File: src/rtl/core_id_issue_q_if.sv
// Upstream/downstream handshake bundle of the ID issue queue.
// The queue binds to the slave modport; the environment driving it uses master.
interface core_id_issue_q_if #(
   parameter int PC_W   = 32,
   parameter int INST_W = 32
);
   // upstream (IF -> queue)
   logic              valid_in;
   logic              ready_in;
   logic [PC_W-1:0]   i_pc;
   logic [INST_W-1:0] i_inst;
   logic              i_branch_predict;
   // downstream (queue -> ID)
   logic              valid_out;
   logic              ready_out;
   logic [PC_W-1:0]   o_pc;
   logic [INST_W-1:0] o_inst;
   logic              o_branch_predict;

   modport master (
      output valid_in, i_pc, i_inst, i_branch_predict, ready_out,
      input  ready_in, valid_out, o_pc, o_inst, o_branch_predict
   );

   modport slave (
      input  valid_in, i_pc, i_inst, i_branch_predict, ready_out,
      output ready_in, valid_out, o_pc, o_inst, o_branch_predict
   );
endinterface

File: src/rtl/core_id_issue_q.sv
// DEPTH-entry in-order issue queue between IF and the ID decoder.
// The head entry is held in a register loaded from the next read address,
// so the storage array is only ever read through a flop. Issue is held
// while the head has a RAW hazard against any producer port.
module core_id_issue_q #(
   parameter int DEPTH   = 4,
   parameter int PC_W    = 32,
   parameter int INST_W  = 32,
   parameter int NUM_HAZ = 2,
   parameter int CNT_W   = 16
) (
   input  logic                     clk,
   input  logic                     rst,
   core_id_issue_q_if.slave         q_if,
   input  logic                     i_head_rs1_ren,
   input  logic                     i_head_rs2_ren,
   input  logic [5*NUM_HAZ-1:0]     i_haz_rd_idx,
   input  logic [NUM_HAZ-1:0]       i_haz_rd_wen,
   input  logic                     i_pipe_flush_req,
   output logic [$clog2(DEPTH):0]   o_count,
   output logic [CNT_W-1:0]         o_stall_cnt
);

   localparam int PTR_W = $clog2(DEPTH);
   localparam int OCC_W = PTR_W + 1;
   // entry layout: {pc, inst, branch_predict}
   localparam int ENT_W = PC_W + INST_W + 1;

   logic [ENT_W-1:0] mem_q [DEPTH];
   logic [ENT_W-1:0] head_q, head_d;
   logic [PTR_W-1:0] rd_ptr_q, rd_ptr_d;
   logic [PTR_W-1:0] wr_ptr_q, wr_ptr_d;
   logic [OCC_W-1:0] count_q, count_d;
   logic [CNT_W-1:0] stall_q, stall_d;

   logic [ENT_W-1:0] in_entry;
   logic [INST_W-1:0] head_inst;
   logic [4:0] head_rs1, head_rs2;
   logic [NUM_HAZ-1:0] haz_hit;
   logic empty, full, raw_conflict, push, pop;
   logic [OCC_W-1:0] cnt_after_pop;

   assign in_entry  = {q_if.i_pc, q_if.i_inst, q_if.i_branch_predict};
   assign head_inst = head_q[INST_W:1];
   assign head_rs1  = head_inst[19:15];
   assign head_rs2  = head_inst[24:20];

   // Per-producer RAW check against the head's source registers; x0 never hazards.
   for (genvar gi = 0; gi < NUM_HAZ; gi++) begin : g_haz
      logic [4:0] rd_idx;
      assign rd_idx      = i_haz_rd_idx[5*gi +: 5];
      assign haz_hit[gi] = i_haz_rd_wen[gi] & (rd_idx != 5'd0) &
                           ((i_head_rs1_ren & (head_rs1 == rd_idx)) |
                            (i_head_rs2_ren & (head_rs2 == rd_idx)));
   end

   assign raw_conflict = |haz_hit;
   assign empty        = (count_q == '0);
   assign full         = (count_q == OCC_W'(DEPTH));
   assign push         = q_if.valid_in & ~full & ~i_pipe_flush_req;
   assign pop          = q_if.valid_out & q_if.ready_out;

   assign q_if.ready_in         = ~full;
   assign q_if.valid_out        = ~empty & ~raw_conflict & ~i_pipe_flush_req;
   assign q_if.o_pc             = head_q[ENT_W-1 -: PC_W];
   assign q_if.o_inst           = head_inst;
   assign q_if.o_branch_predict = head_q[0];
   assign o_count               = count_q;
   assign o_stall_cnt           = stall_q;

   // Next-state for pointers, occupancy, head register and stall counter.
   always_comb begin
      cnt_after_pop = count_q - OCC_W'(pop);
      rd_ptr_d      = rd_ptr_q + PTR_W'(pop);
      wr_ptr_d      = wr_ptr_q + PTR_W'(push);
      count_d       = cnt_after_pop + OCC_W'(push);
      // An entry pushed into a queue that is empty after this cycle's pop
      // becomes the head directly; its array slot is not yet written.
      if (push && (cnt_after_pop == '0)) begin
         head_d = in_entry;
      end else if (cnt_after_pop != '0) begin
         head_d = mem_q[rd_ptr_d];
      end else begin
         head_d = '0;
      end
      stall_d = stall_q;
      if (~empty & raw_conflict & ~i_pipe_flush_req & (stall_q != {CNT_W{1'b1}})) begin
         stall_d = stall_q + CNT_W'(1);
      end
      if (i_pipe_flush_req) begin
         rd_ptr_d = '0;
         wr_ptr_d = '0;
         count_d  = '0;
         head_d   = '0;
      end
   end

   // Entry storage: written at the write pointer, no reset needed.
   always_ff @(posedge clk) begin
      if (!rst && push) begin
         mem_q[wr_ptr_q] <= in_entry;
      end
   end

   // Control state with synchronous reset; reset dominates flush.
   always_ff @(posedge clk) begin
      if (rst) begin
         rd_ptr_q <= '0;
         wr_ptr_q <= '0;
         count_q  <= '0;
         head_q   <= '0;
         stall_q  <= '0;
      end else begin
         rd_ptr_q <= rd_ptr_d;
         wr_ptr_q <= wr_ptr_d;
         count_q  <= count_d;
         head_q   <= head_d;
         stall_q  <= stall_d;
      end
   end

endmodule

File: src/flat_wrapper.sv
// flat-port wrapper written by rule: the top's interface ports become plain ports
module core_id_issue_q_flat 
#(
   parameter int DEPTH   = 4,
   parameter int PC_W    = 32,
   parameter int INST_W  = 32,
   parameter int NUM_HAZ = 2,
   parameter int CNT_W   = 16
)
  (clk, rst, i_head_rs1_ren, i_head_rs2_ren, i_haz_rd_idx, i_haz_rd_wen, i_pipe_flush_req, o_count, o_stall_cnt, q_if_valid_in, q_if_i_pc, q_if_i_inst, q_if_i_branch_predict, q_if_ready_out, q_if_ready_in, q_if_valid_out, q_if_o_pc, q_if_o_inst, q_if_o_branch_predict);
  core_id_issue_q_if #(.PC_W(PC_W), .INST_W(INST_W)) q_if_i ();
  input  logic clk;
  input  logic rst;
  input  logic i_head_rs1_ren;
  input  logic i_head_rs2_ren;
  input  logic [5*NUM_HAZ-1:0] i_haz_rd_idx;
  input  logic [NUM_HAZ-1:0] i_haz_rd_wen;
  input  logic i_pipe_flush_req;
  output logic [$clog2(DEPTH):0] o_count;
  output logic [CNT_W-1:0] o_stall_cnt;
  input wire logic [$bits(q_if_i.valid_in)-1:0] q_if_valid_in;
  input wire logic [$bits(q_if_i.i_pc)-1:0] q_if_i_pc;
  input wire logic [$bits(q_if_i.i_inst)-1:0] q_if_i_inst;
  input wire logic [$bits(q_if_i.i_branch_predict)-1:0] q_if_i_branch_predict;
  input wire logic [$bits(q_if_i.ready_out)-1:0] q_if_ready_out;
  output wire logic [$bits(q_if_i.ready_in)-1:0] q_if_ready_in;
  output wire logic [$bits(q_if_i.valid_out)-1:0] q_if_valid_out;
  output wire logic [$bits(q_if_i.o_pc)-1:0] q_if_o_pc;
  output wire logic [$bits(q_if_i.o_inst)-1:0] q_if_o_inst;
  output wire logic [$bits(q_if_i.o_branch_predict)-1:0] q_if_o_branch_predict;
  assign q_if_i.valid_in = q_if_valid_in;
  assign q_if_i.i_pc = q_if_i_pc;
  assign q_if_i.i_inst = q_if_i_inst;
  assign q_if_i.i_branch_predict = q_if_i_branch_predict;
  assign q_if_i.ready_out = q_if_ready_out;
  assign q_if_ready_in = q_if_i.ready_in;
  assign q_if_valid_out = q_if_i.valid_out;
  assign q_if_o_pc = q_if_i.o_pc;
  assign q_if_o_inst = q_if_i.o_inst;
  assign q_if_o_branch_predict = q_if_i.o_branch_predict;
  core_id_issue_q #(.DEPTH(DEPTH), .PC_W(PC_W), .INST_W(INST_W), .NUM_HAZ(NUM_HAZ), .CNT_W(CNT_W)) u_core (.clk(clk), .rst(rst), .q_if(q_if_i), .i_head_rs1_ren(i_head_rs1_ren), .i_head_rs2_ren(i_head_rs2_ren), .i_haz_rd_idx(i_haz_rd_idx), .i_haz_rd_wen(i_haz_rd_wen), .i_pipe_flush_req(i_pipe_flush_req), .o_count(o_count), .o_stall_cnt(o_stall_cnt));
endmodule
File: config.mk
export PLATFORM = ihp-sg13g2
export DESIGN_NAME = core_id_issue_q_flat
export DESIGN_NICKNAME = d
export VERILOG_FILES = /design/src/rtl/core_id_issue_q_if.sv /design/src/rtl/core_id_issue_q.sv /design/src/flat_wrapper.sv
export SDC_FILE = /design/constraint.sdc
export NUM_CORES = 1
export LEC_CHECK = 0
export ABC_AREA = 1
export BUFFER_PORTS_ARGS = -buffer_cell sg13g2_buf_1
export CAP_MARGIN = 5
export CORE_MARGIN = 30
export CORE_UTILIZATION = 31
export CTS_CLUSTER_SIZE = 4
export DETAILED_ROUTE_END_ITERATION = 10
export GPL_TIMING_DRIVEN = 0
export HOLD_SLACK_MARGIN = 0.06
export PLACE_DENSITY = 0.5
export SLEW_MARGIN = 20
export SYNTH_ARGS = -nofsm -noshare
export SYNTH_HDL_FRONTEND = slang
export SYNTH_SLANG_ARGS = --single-unit
File: constraint.sdc
create_clock -name clk -period 2 [get_ports clk]
set_input_delay 0.3 -clock clk [delete_from_list [all_inputs] [get_ports clk]]
set_output_delay 0.3 -clock clk [all_outputs]
set_load 0.01 [all_outputs]
Yosys cells after proc, flatten, opt, wreduce, memory -nomap -nowiden
Memories as Yosys holds them, arrays and structs flattened.
Index checks and enable logic that the tools add are counted.
W data, S select, Z words.
{"block": "word_totals", "regBits": 88, "ramBits": 260, "output_inout_bits": 86, "wordCells": 53, "n_memories": 1}
{"memory": "u_core.mem_q", "words": 4, "width": 65, "read_ports": 1, "rd_ports_with_merged_regs": 0, "wr": 1, "line_no": "core_id_issue_q.sv:29", "source": "logic [ENT_W-1:0] mem_q [DEPTH];"}
{"block": "classes", "n_addsub": 5, "n_eq_ne": 6, "n_mux": 4, "bitwise_logic": 22, "n_reduce_logical": 10}
{"op": "$mux W65", "count": 2}
{"op": "$eq A5 B5 Y1", "count": 4}
{"op": "$add A16 B1 Y16 const B", "count": 1}
{"op": "$and A1 B1 Y1", "count": 16}
{"op": "$ne A16 B16 Y1 const B", "count": 1}
{"op": "$reduce_bool A5 Y1", "count": 2}
{"op": "$logic_not A3 Y1", "count": 2}
{"op": "$add A2 B1 Y2", "count": 2}
{"op": "$not A1 Y1", "count": 4}
{"op": "$reduce_or A2 Y1", "count": 2}
{"op": "$add A3 B1 Y3", "count": 1}
{"op": "$eq A3 B3 Y1 const B", "count": 1}
{"op": "$reduce_bool A3 Y1", "count": 1}
{"op": "$sub A3 B1 Y3", "count": 1}
{"op": "$logic_and A1 B1 Y1", "count": 2}
{"op": "$mux W1", "count": 2}
{"op": "$or A1 B1 Y1", "count": 2}
{"op": "$logic_not A1 Y1", "count": 1}

Logic depth before layout (Yosys ltp)
Gate-level depths: netlist (run 1).
{"block": "logic_depth", "word_depth": 13, "mapped_depth": 21, "ltp_nobuf": 17}

Worst setup path after synthesis (run 1)
No wires, ideal clock.
{"block": "synth_timing", "path_kind": "input -> register", "startpoint": "in i_haz_rd_idx[7]", "endpoint": "reg u_core.head_q[15]", "arrival_time_ns": 1.461, "required_ns": 1.872, "slack_ns": 0.411, "stages": 17, "n_path_buf": 4, "cell_sequence": "nor4_1 > a21oi_1 > nand2_2 > nand2_2 > nor2b_2 > nand3_1 > buf_2 > nand2b_2 > nand2_2 > buf_8 > inv_4 > buf_8 > buf_8 > nand3_1 > nand2_1 > nand2_1 > a21oi_2"}
{"block": "synth_between", "elab_chain_len": 13, "elab_cells_between_ends": 21}
{"item": "start: declaration", "line_no": "flat_wrapper.sv:16", "source": "input logic [5*NUM_HAZ-1:0] i_haz_rd_idx;"}
{"item": "$eq A5 B5 Y1, on equally long branches", "line_no": "core_id_issue_q.sv:53, core_id_issue_q.sv:54"}
{"item": "$and A1 B1 Y1, on equally long branches", "line_no": "core_id_issue_q.sv:53, core_id_issue_q.sv:54"}
{"item": "$or A1 B1 Y1", "line_no": "core_id_issue_q.sv:53", "source": "((i_head_rs1_ren & (head_rs1 == rd_idx)) |"}
{"item": "$and A1 B1 Y1 (*)", "line_no": "core_id_issue_q.sv:52", "source": "assign haz_hit[gi] = i_haz_rd_wen[gi] & (rd_idx != 5'd0) &"}
{"item": "$reduce_or A2 Y1 (*)", "line_no": "core_id_issue_q.sv:57", "source": "assign raw_conflict = |haz_hit;"}
{"item": "$not A1 Y1 (*)", "line_no": "core_id_issue_q.sv:64", "source": "assign q_if.valid_out = ~empty & ~raw_conflict & ~i_pipe_flush_req;"}
{"item": "$and A1 B1 Y1 (*) (2 in series)", "line_no": "core_id_issue_q.sv:64"}
{"item": "named net q_if_valid_out", "line_no": "flat_wrapper.sv:27", "source": "output wire logic [$bits(q_if_i.valid_out)-1:0] q_if_valid_out;"}
{"item": "$and A1 B1 Y1 (*)", "line_no": "core_id_issue_q.sv:61", "source": "assign pop = q_if.valid_out & q_if.ready_out;"}
{"item": "$add A2 B1 Y2 or $sub A3 B1 Y3 (tied branches)", "line_no": "core_id_issue_q.sv:74, core_id_issue_q.sv:73"}
{"item": "$mem_v2 Z4 W65 (tied with other cells)"}
{"item": "$mux W65 or $logic_and A1 B1 Y1 (tied branches)", "line_no": "core_id_issue_q.sv:81, core_id_issue_q.sv:79"}
{"item": "$mux W65 (*)", "line_no": "core_id_issue_q.sv:79", "source": "if (push && (cnt_after_pop == '0)) begin"}
{"item": "end signal: assignment", "line_no": "core_id_issue_q.sv:111", "source": "head_q <= '0;"}
{"item": "end signal: assignment", "line_no": "core_id_issue_q.sv:117", "source": "head_q <= head_d;"}
{"item": "end: declaration", "line_no": "core_id_issue_q.sv:30", "source": "logic [ENT_W-1:0] head_q, head_d;"}
The timed path passes the listed nets; every way through them passes the cells marked *.
A chain may end at the register's enable or synchronous reset.

Worst setup path after layout (run 1)
{"block": "layout_timing", "startpoint": "reg u_core.head_q[18]", "endpoint": "reg u_core.count_q[2], in the netlist u_core.o_count[2]"}
{"block": "layout_between", "elab_chain_len": 11, "elab_cells_between_ends": 15}
{"item": "$eq A5 B5 Y1", "line_no": "core_id_issue_q.sv:53"}
{"item": "$and A1 B1 Y1", "line_no": "core_id_issue_q.sv:53"}
{"item": "$or A1 B1 Y1", "line_no": "core_id_issue_q.sv:53"}
{"item": "$and A1 B1 Y1", "line_no": "core_id_issue_q.sv:52"}
{"item": "$reduce_or A2 Y1 (*)", "line_no": "core_id_issue_q.sv:57"}
{"item": "$not A1 Y1 (*)", "line_no": "core_id_issue_q.sv:64"}
{"item": "$and A1 B1 Y1 (*) (2 in series)", "line_no": "core_id_issue_q.sv:64"}
{"item": "$and A1 B1 Y1 (*)", "line_no": "core_id_issue_q.sv:61"}
{"item": "$sub A3 B1 Y3 (*)", "line_no": "core_id_issue_q.sv:73", "source": "cnt_after_pop = count_q - OCC_W'(pop);"}
{"item": "$add A3 B1 Y3 (*)", "line_no": "core_id_issue_q.sv:76", "source": "count_d = cnt_after_pop + OCC_W'(push);"}
{"item": "end signal: assignment", "line_no": "core_id_issue_q.sv:116", "source": "count_q <= count_d;"}
{"item": "end: declaration", "line_no": "core_id_issue_q.sv:33", "source": "logic [OCC_W-1:0] count_q, count_d;"}
Mark *: on every way between the ends. The rest lies on a longest branch, timed or not.

==> results of run 1 <==
cells in the mapped netlist, types with 18 or more instances:
master    number  area (µm²)
a21oi_1       21       190.5
a21oi_2       50       725.8
buf_1         74       537.1
buf_2         41       372.0
buf_8         18       424.6
dfrbpq_1     348       17050
inv_1        219        1192
nand2_1      432        3135
nand2_2       56       609.6
nand2b_1     134        1216
nand3_1      274        2486
nor2_1        43       312.1
nor3_1        19       172.4
o21ai_1      264        2395
worst min path at each step:
stage / startpoint / end / slack (ps) / cells after the start
global route: q_if_i_inst[7] / u_core.head_q[8] / 80 / 3
global placement: u_core.mem_q[2][15] / u_core.mem_q[2][15] / 270 / 2
detailed placement: u_core.mem_q[2][62] / u_core.mem_q[2][62] / 280 / 2
finish: q_if_i_pc[12] / u_core.head_q[45] / 150 / 3
floorplan: u_core.mem_q[0][0] / u_core.mem_q[0][0] / 270 / 2
CTS: q_if_i_inst[7] / u_core.head_q[8] / 80 / 3
cell type report:
type	instances	area [µm²]	area share, %
Multi-Input combinational cell	1332	12130	27.30
Tie cell	348	2526	5.685
Inverter	225	1252	2.818
Timing Repair Buffer	367	4238	9.541
Clock buffer	113	5126	11.54
Buffer	142	2087	4.697
Sequential cell	348	17070	38.42
state kept, by name, indices dropped and copies added (netlist names):
name,flops
u_core.mem_q,260
u_core.head_q,65
u_core.o_stall_cnt,16
u_core.o_count,3
u_core.rd_ptr_q,2
u_core.wr_ptr_q,2
worst min-delay path: stages:
cell and delay [ps]:
buf_1 70, nand2_2 40, a21oi_2 50
metal layers:
layer	share of wire, %	global-route usage [%]	vias up
Metal5	0.0024	0	-
Metal4	2.2	0.005849	2
Metal3	43	12.01	276
Metal2	55	18.95	7007
Metal1	-	-	8143
stage by stage:
step / instances / area [µm²] / setup TNS, ps
2_1_floorplan: 2400 / 34270 / 0
3_3_place_gp: 2568 / 35490 / -7735
3_5_place_dp: 2704 / 36480 / -63320
4_1_cts: 2846 / 42450 / -54.70
5_1_grt: 2875 / 44420 / -8213
6_report: 2875 / 44420 / -164.5
logic make-up after synthesis:
| family | after synthesis |
|---|---|
| other | 1 |
| buffers and inverters | 372 |
| AO/OA/AOI/OAI | 335 |
| flip-flops | 348 |
| XOR/XNOR | 17 |
| AND/OR/NAND/NOR | 980 |
repair_timing:
item / in CTS / in global routing
hold buffers: 0 / 0
setup endpoints to repair: 164 / 248
resized for setup: 134 / 255
pin swaps: 15 / 86
setup buffers: 30 / 36
power by group:
| part | internal (mW) | total (mW) | switching (mW) |
|---|---|---|---|
| clock network | 8.16 | 11.2 | 3.03 |
| logic | 0.560 | 1.37 | 0.805 |
| registers | 10.1 | 10.2 | 0.141 |
| total | 18.8 | 22.8 | 3.97 |
==> results_dict.tcl, run 1 <==
set metrics [dict create \
    crit_start "u_core.head_q[18]" \
    drv_fanout 1 \
    tightest_slew_ps 330.1 \
    fmax_ghz 0.4774 \
    grt_max_degree 17 \
    synth-seq-cells 348 \
    finalHoldViolations 0 \
    critPathCaptureType "flop" \
    p_per_area_mw_per_mm2 513.0 \
    wl_mm 84.48 \
    ant_nets 0 \
    netlist_instances 2053 \
    hpwlAfterDp_mm 64.75 \
    finClkSkew_ps 8.286 \
    worstSetupPathType "reg -> reg" \
    critical_path_depth 23 \
    slowest_stage "dfrbpq_2" \
    die_area_mm2 0.1444 \
    cts_buffers 104 \
    synth_area_per_cell_um2 15.47 \
    synth_comb_area_leader "simple AND/OR/NAND/NOR gates" \
    r2r_end "u_core.o_count[2]" \
    clk_latency_ps 340 \
    grt_pass1_wl_mm 122.2 \
    htree_num_levels 4 \
    cp.required_ps 2210 \
    final_max_slew_viol_count 0 \
    synth_xor_area_share_pct 0.7771 \
    min_path_type "in -> reg" \
    drive_gt1_share_pct 18.26 \
    worstPathMaxFanout 3 \
    grt.total_usage_pct 7.575 \
    drtIter0Drc 698 \
    root_buffer "buf_16" \
    slew_headroom_pct 86.84 \
    crit_path_start_kind "flop" \
    wl_metal4_mm 1.827 \
    violations "fanout limit, setup timing" \
    via_per_inst 5.366 \
    start_util_pct 31.28 \
    endpoint "u_core.o_count[2]" \
    cts_tree "done" \
    synth_simple_gate_area_share_pct 25.76 \
    yosysWarningCount 1 \
    outcome "finished, violations left" \
    post-route-min-period_ps 2095 \
    clock_sinks 348 \
    synth.distinct_cells 31 \
    ir_drop_mv 16.00 \
    p_leak_nw 3879 \
    crit_path_max_incr_delay_ps 200 \
    fin_crit_sh_pct 104.7 \
    power_mw 22.79 \
    critical_path_buf_inv_count 11 \
    num-fill-cells 6203 \
    reg2regPathDepth 23 \
    maxCapViolCount 0 \
    setup_ws_ps -94.53 \
    synthesis.area_mm2 0.03176 \
    die_x_um 380.1 \
    num_antenna_cells 0 \
    preCtsSetupSlack_ps -1109 \
    path_cells "buf_1 -> xnor2_1 -> nor2b_1 -> nand2_1 -> nand2_2 -> nand2_2 -> nand3_1 -> nor2b_2 -> xnor2_1 -> buf_1 -> buf_1 -> buf_1 -> buf_1 -> buf_1 -> buf_1 -> buf_1 -> buf_1 -> buf_1 -> buf_2 -> nor2_2 -> nand2_2 -> xor2_1 -> nor2_1" \
    metal3WireLength_mm 36.25 \
    nets 2952 \
    gp_congestion 0.5016 \
    clockBufferDepth 3 \
    yosysSeqAreaShare_pct 53.69 \
    r2r-start "u_core.head_q[18]" \
    wl_per_cell_um 29.39 \
    taps 0 \
    area_growth_pct 39.89 \
    io_pins 170 \
    synth_compound_area_share_pct 10.43 \
    port_buffers 168 \
    drc 0 \
    clk_pin_slew_ps 20 \
    setup_viol 7 \
    die_h_um 380.1 \
    wl_metal2_mm 46.40 \
    worst_path_most_repeated_cell "buf_1" \
    final_cell_mix "tiehi (348), nand2_1 (347), dfrbpq_1 (338)" \
    rows 84 \
    final_util_pct 43.77 \
    first_global_vias 15760 \
    num_vias 15430 \
    synth_ff_type "dfrbpq_1" \
    grt_antenna_before_repair 0 \
    r2r_slack_ps -90 \
    first_pass_iters 5 \
    hold-worst-slack_ps 152.1 \
    crit_family "buffers and inverters" \
    grt_overflow 0 \
    arrival_ps 2310 \
    coreArea_mm2 0.1015 \
    synth_mux_area_share_pct 0 \
    rsz0062_at_grt "true" \
    layout_commonest_cell "tiehi" \
]
(Power assumes the default switching activity.)
==> inputs of run 2 (changes only) <==
- clock period: 2 -> 2.65 ns (I/O delays scaled with it)
==> run 2 against run 1 <==
  * Combinational power shrank 34%
  * Via count shrank 1.8%
  * Highest routed layer unchanged
  * Largest cell class unchanged
  * The run ends with fanout limit unresolved
  * Setup slack gained 360 ps
==> results_dict.tcl, run 2 (synthesized netlist as in run 1, its figures left out) <==
set metrics [dict create \
    num_antenna_cells 0 \
    p_per_area_mw_per_mm2 409.9 \
    fmax_ghz 0.4194 \
    num_vias 15150 \
    internal_power_mw 14.12 \
    preCtsSetupSlack_ps -556.7 \
    die_x_um 380.1 \
    cp.required_ps 2850 \
    post-route-min-period_ps 2384 \
    die_h_um 380.1 \
    clk_pin_slew_ps 20 \
    grt_overflow 0 \
    via_per_inst 5.378 \
    first_pass_iters 4 \
    power_frac_clock_pct 49.4 \
    taps 0 \
    hpwlAfterDp_mm 64.75 \
    final_cell_mix "nand2_1 (432), buf_1 (370), dfrbpq_1 (348), tiehi (348), nand3_1 (274)" \
    io_pins 170 \
    grt_antenna_before_repair 0 \
    fin_crit_sh_pct 89.97 \
    p_leak_nw 3981 \
    area_growth_pct 31.10 \
    grt.total_usage_pct 7.515 \
    grt_pass1_wl_mm 121.1 \
    drv_fanout 1 \
    drtIter0Drc 676 \
    final_area_mm2 0.04163 \
    largest_register_ffs 260 \
    cts_buffers 104 \
    power_mw 17.07 \
    slew_headroom_pct 84.01 \
    fin_setup_tns_ps 0 \
    setup_viol 0 \
    cts_tree "done" \
    crit_path_start_kind "flop" \
    place_area_mm2 0.03648 \
    clock_sinks 348 \
    wl_per_cell_um 29.40 \
    largest_register "u_core.mem_q" \
    grt_max_degree 17 \
    final_util_pct 41.01 \
    crit_start "u_core.head_q[25]" \
    start_util_pct 31.28 \
    root_buffer "buf_16" \
    gp_congestion 0.5016 \
    worstSetupPathType "reg -> reg" \
    finClkSkew_ps 9.181 \
    outcome "finished, violations left" \
    switchingPower_mw 2.940 \
    drive_gt1_share_pct 11.04 \
    ir_drop_mv 12.08 \
    first_global_vias 15620 \
    htree_num_levels 4 \
    netSwitchingFraction_pct 17.23 \
    drc 0 \
    worstPathMaxFanout 8 \
    die_area_mm2 0.1444 \
    clk_latency_ps 340 \
    tightest_slew_ps 401.0 \
    final_max_slew_viol_count 0 \
    clockBufferDepth 3 \
    coreArea_mm2 0.1015 \
    ant_nets 0 \
    seqPwrFrac_pct 45.2 \
    finalHoldViolations 0 \
    critPathCaptureType "flop" \
    holdCritStartpoint "q_if_i_pc[26]" \
    rows 84 \
    arrival_ps 2590 \
    maxCapViolCount 0 \
    combPwrFrac_pct 5.3 \
    nets 2894 \
    violations "fanout limit" \
    setup_ws_ps 265.7 \
    wl_mm 82.83 \
    rsz0062_at_grt "false" \
    port_buffers 168 \
    min_path_type "in -> reg" \
    r2r-start "u_core.head_q[25]" \
    layout_commonest_cell "nand2_1" \
]
-- run 2: changes by cell type in the layout (fill, tap and decap cells not counted), sizes merged --
cell  before  now
buf      622  564
-- run 2: final timing paths --
kind	to	slack (ps)	depth (start not counted)
worst max-delay path	u_core.head_q[49]	270	17
worst min-delay path	u_core.head_q[59]	250	3
worst max register to register	u_core.head_q[49]	270	17
worst min register to register	u_core.mem_q[0][29]	280	2
-- run 2: area by class of cell --
class | instances | area [µm²]
timing repair buffer | 304 | 2232
tie | 348 | 2526
clock buffer | 113 | 5126
fill | 6392 | 59870
multi-input combinational | 1332 | 11740
inverter | 225 | 1239
sequential | 348 | 17050
buffer | 147 | 1722
-- run 2: what timing repair did --
action / in CTS / in global routing
setup buffers: 0 / 0
endpoints found under the setup margin: 41 / 47
gates resized for setup: 3 / 7
pin swaps: 0 / 0
hold buffers: 0 / 0
-- run 2: stage by stage --
| stage | std cells | hold WS (ps) |
|---|---|---|
| final | 2817 | 250.4 |
| after global routing | 2817 | 181.3 |
| after CTS | 2817 | 175.2 |
| after detailed placement | 2704 | 278.4 |
| after global placement | 2568 | 274.8 |
| after floorplan | 2400 | 265.7 |
-- run 2: power groups by stage --
stage               sequential, mW  clock (mW)  combinational (mW)
CTS                           7.72        8.50               0.910
global placement              7.76           0               0.866
floorplan                     7.74           0               0.616
detailed placement            7.76           0               0.908
finish                        7.72        8.44               0.908
global route                  7.74        8.75                1.04
-- run 2: layer usage --
| layer | global-route usage (%) | wire length [µm] | share of wire [%] | up-vias |
|---|---|---|---|---|
| Metal5 | 0 | 5 | 0.0060 | - |
| Metal4 | 0 | 1655 | 2.0 | 2 |
| Metal3 | 11.95 | 36000 | 43 | 252 |
| Metal2 | 18.77 | 45160 | 55 | 6859 |
| Metal1 | - | - | - | 8038 |
-- run 2: worst max-delay path, stage by stage, from the launching register on --
cell      delay [ps]
dfrbpq_1         230
xor2_1           130
nor2_1            40
nand3_1           50
nand2_1           70
nand2_2           70
nand3_1          100
nor2b_2          110
xnor2_1          150
nand3b_1         180
buf_2            130
nor2_2            80
buf_8             90
buf_4            210
buf_16           130
buf_1            270
nand2_2          100
a21oi_2           90
==> inputs of run 3 (changes only) <==
- clock period: 2.65 -> 2.3 ns (I/O delays scaled with it)
==> run 3 against run 2 <==
  * The flow still finishes with violations (fanout limit)
  * Global-route usage hardly changed
  * Combinational power increased by 17%
  * Via count up 0.36%
  * Clock power up 15%
  * Largest power group unchanged
==> results_dict.tcl, run 3 (synthesized netlist as in run 1, its figures left out) <==
set metrics [dict create \
    slowest_stage "dfrbpq_1" \
    final_util_pct 41.28 \
    ir_drop_mv 13.92 \
    finClkSkew_ps 8.998 \
    first_pass_iters 4 \
    reg2regPathDepth 18 \
    hold-worst-slack_ps 197.8 \
    nets 2904 \
    fmax_ghz 0.4638 \
    htree_num_levels 4 \
    drc 0 \
    r2r_slack_ps 190 \
    final_cell_mix "nand2_1 (429), tiehi (348), buf_1 (342)" \
    cts_buffers 104 \
    layout_commonest_cell "nand2_1" \
    cp.required_ps 1960 \
    area_growth_pct 31.94 \
    final_max_slew_viol_count 0 \
    clk_latency_ps 340 \
    gp_congestion 0.5016 \
    num_antenna_cells 0 \
    num-fill-cells 6386 \
    slew_headroom_pct 86.14 \
    p_leak_nw 3969 \
    wl_mm 83.07 \
    grt_pass1_wl_mm 121.1 \
    preCtsSetupSlack_ps -854.2 \
    worstPathMaxFanout 4 \
    crit_path_max_incr_delay_ps 220 \
    p_per_area_mw_per_mm2 469.7 \
    grt_antenna_before_repair 0 \
    critPathCaptureType "primary output" \
    wl_per_cell_um 29.38 \
    taps 0 \
    path_cells "nand2b_1 -> nand2_1 -> nor2b_1 -> nand2_1 -> nand2_1 -> nand2_2 -> nand2_2 -> nor2b_2 -> buf_1 -> buf_1 -> buf_1 -> buf_1 -> buf_1 -> buf_1 -> buf_1 -> buf_1 -> buf_1 -> buf_2" \
    tightest_slew_ps 347.6 \
    crit_path_start_kind "flop" \
    maxCapViolCount 0 \
    start_util_pct 31.28 \
    holdBufCountCts 0 \
    worst_path_most_repeated_cell "buf_1" \
    r2r-start "u_core.head_q[17]" \
    root_buffer "buf_16" \
    num_vias 15210 \
    clk_pin_slew_ps 20 \
    clock_sinks 348 \
    rsz0062_at_grt "true" \
    largest_register_ffs 260 \
    crit_start "u_core.head_q[17]" \
    hpwlAfterDp_mm 64.75 \
    endpoint "q_if_valid_out" \
    cts_tree "done" \
    worstSetupPathType "reg -> out" \
    post-route-min-period_ps 2156 \
    drive_gt1_share_pct 12.84 \
    place_area_mm2 0.03648 \
    coreArea_mm2 0.1015 \
    die_x_um 380.1 \
    grt_overflow 0 \
    clockBufferDepth 3 \
    ant_nets 0 \
    arrival_ps 1810 \
    die_h_um 380.1 \
    finalHoldViolations 0 \
    outcome "finished, violations left" \
    setup_ws_ps 143.9 \
    io_pins 170 \
    rows 84 \
    grt.total_usage_pct 7.513 \
    first_global_vias 15610 \
    r2r_end "u_core.head_q[13]" \
    violations "fanout limit" \
    drv_fanout 1 \
    drtIter0Drc 671 \
    port_buffers 168 \
    final_area_mm2 0.04190 \
    via_per_inst 5.378 \
    setup_viol 0 \
    largest_register "u_core.mem_q" \
    min_path_type "in -> reg" \
    die_area_mm2 0.1444 \
    grt_max_degree 17 \
    fin_crit_sh_pct 93.75 \
]
-- run 3: cell types whose count changed in the layout (fill, tap and decap cells not counted), sizes merged --
cell,change
buf,+10
-- run 3: routing by layer --
metal   vias up  track usage (%)  routed length [µm]
Metal3      220            11.96               36160
Metal1     8052                -                   -
Metal4        2                0                1357
Metal5        -                0                  10
Metal2     6931            18.74               45550
-- run 3: timing repair --
| action | 4_1_cts | 5_1_grt |
|---|---|---|
| endpoints found under the setup margin | 56 | 96 |
| pin swaps | 0 | 9 |
| setup buffers | 0 | 10 |
| resized for setup | 27 | 49 |
-- run 3: critical path: cells and delay by family (launching register included) --
family | cells | cell delay, ps
and+or+nand+nor | 8 | 570
DFF | 1 | 220
buffers and inverters | 10 | 670
-- run 3: cell type report --
type                            instances  area, µm²  area share, %
Buffer                                147       1722          4.110
Multi-Input combinational cell       1332      11760          28.07
Tie cell                              348       2526          6.028
Sequential cell                       348      17060          40.73
Inverter                              225       1239          2.958
Timing Repair Buffer                  314       2460          5.872
Clock buffer                          113       5126          12.23
-- run 3: metrics by stage --
| stage | power [mW] | std cells | setup TNS [ps] |
|---|---|---|---|
| final | 19.68 | 2827 | 0 |
| after floorplan | 9.632 | 2400 | 0 |
| after detailed placement | 9.992 | 2704 | -38910 |
| after CTS | 19.74 | 2817 | 0 |
| after global routing | 20.21 | 2827 | -51.65 |
| after global placement | 9.934 | 2568 | 0 |
-- run 3: report_power, final --
| part | internal [mW] | switching [mW] | total [mW] |
|---|---|---|---|
| combinational | 0.411 | 0.649 | 1.06 |
| clock | 7.10 | 2.62 | 9.72 |
| sequential | 8.77 | 0.122 | 8.90 |
| total | 16.3 | 3.39 | 19.7 |
-- run 3: worst min-delay path by stage --
| stage | from | endpoint | slack [ps] | cells past startpoint |
|---|---|---|---|---|
| 2_1_floorplan | u_core.mem_q[0][0] | u_core.mem_q[0][0] | 270 | 2 |
| 3_3_place_gp | u_core.mem_q[2][15] | u_core.mem_q[2][15] | 270 | 2 |
| 3_5_place_dp | u_core.mem_q[2][62] | u_core.mem_q[2][62] | 280 | 2 |
| 4_1_cts | q_if_i_inst[7] | u_core.head_q[8] | 120 | 3 |
| 5_1_grt | q_if_i_inst[7] | u_core.head_q[8] | 130 | 3 |
| 6_report | q_if_i_pc[12] | u_core.head_q[45] | 200 | 3 |
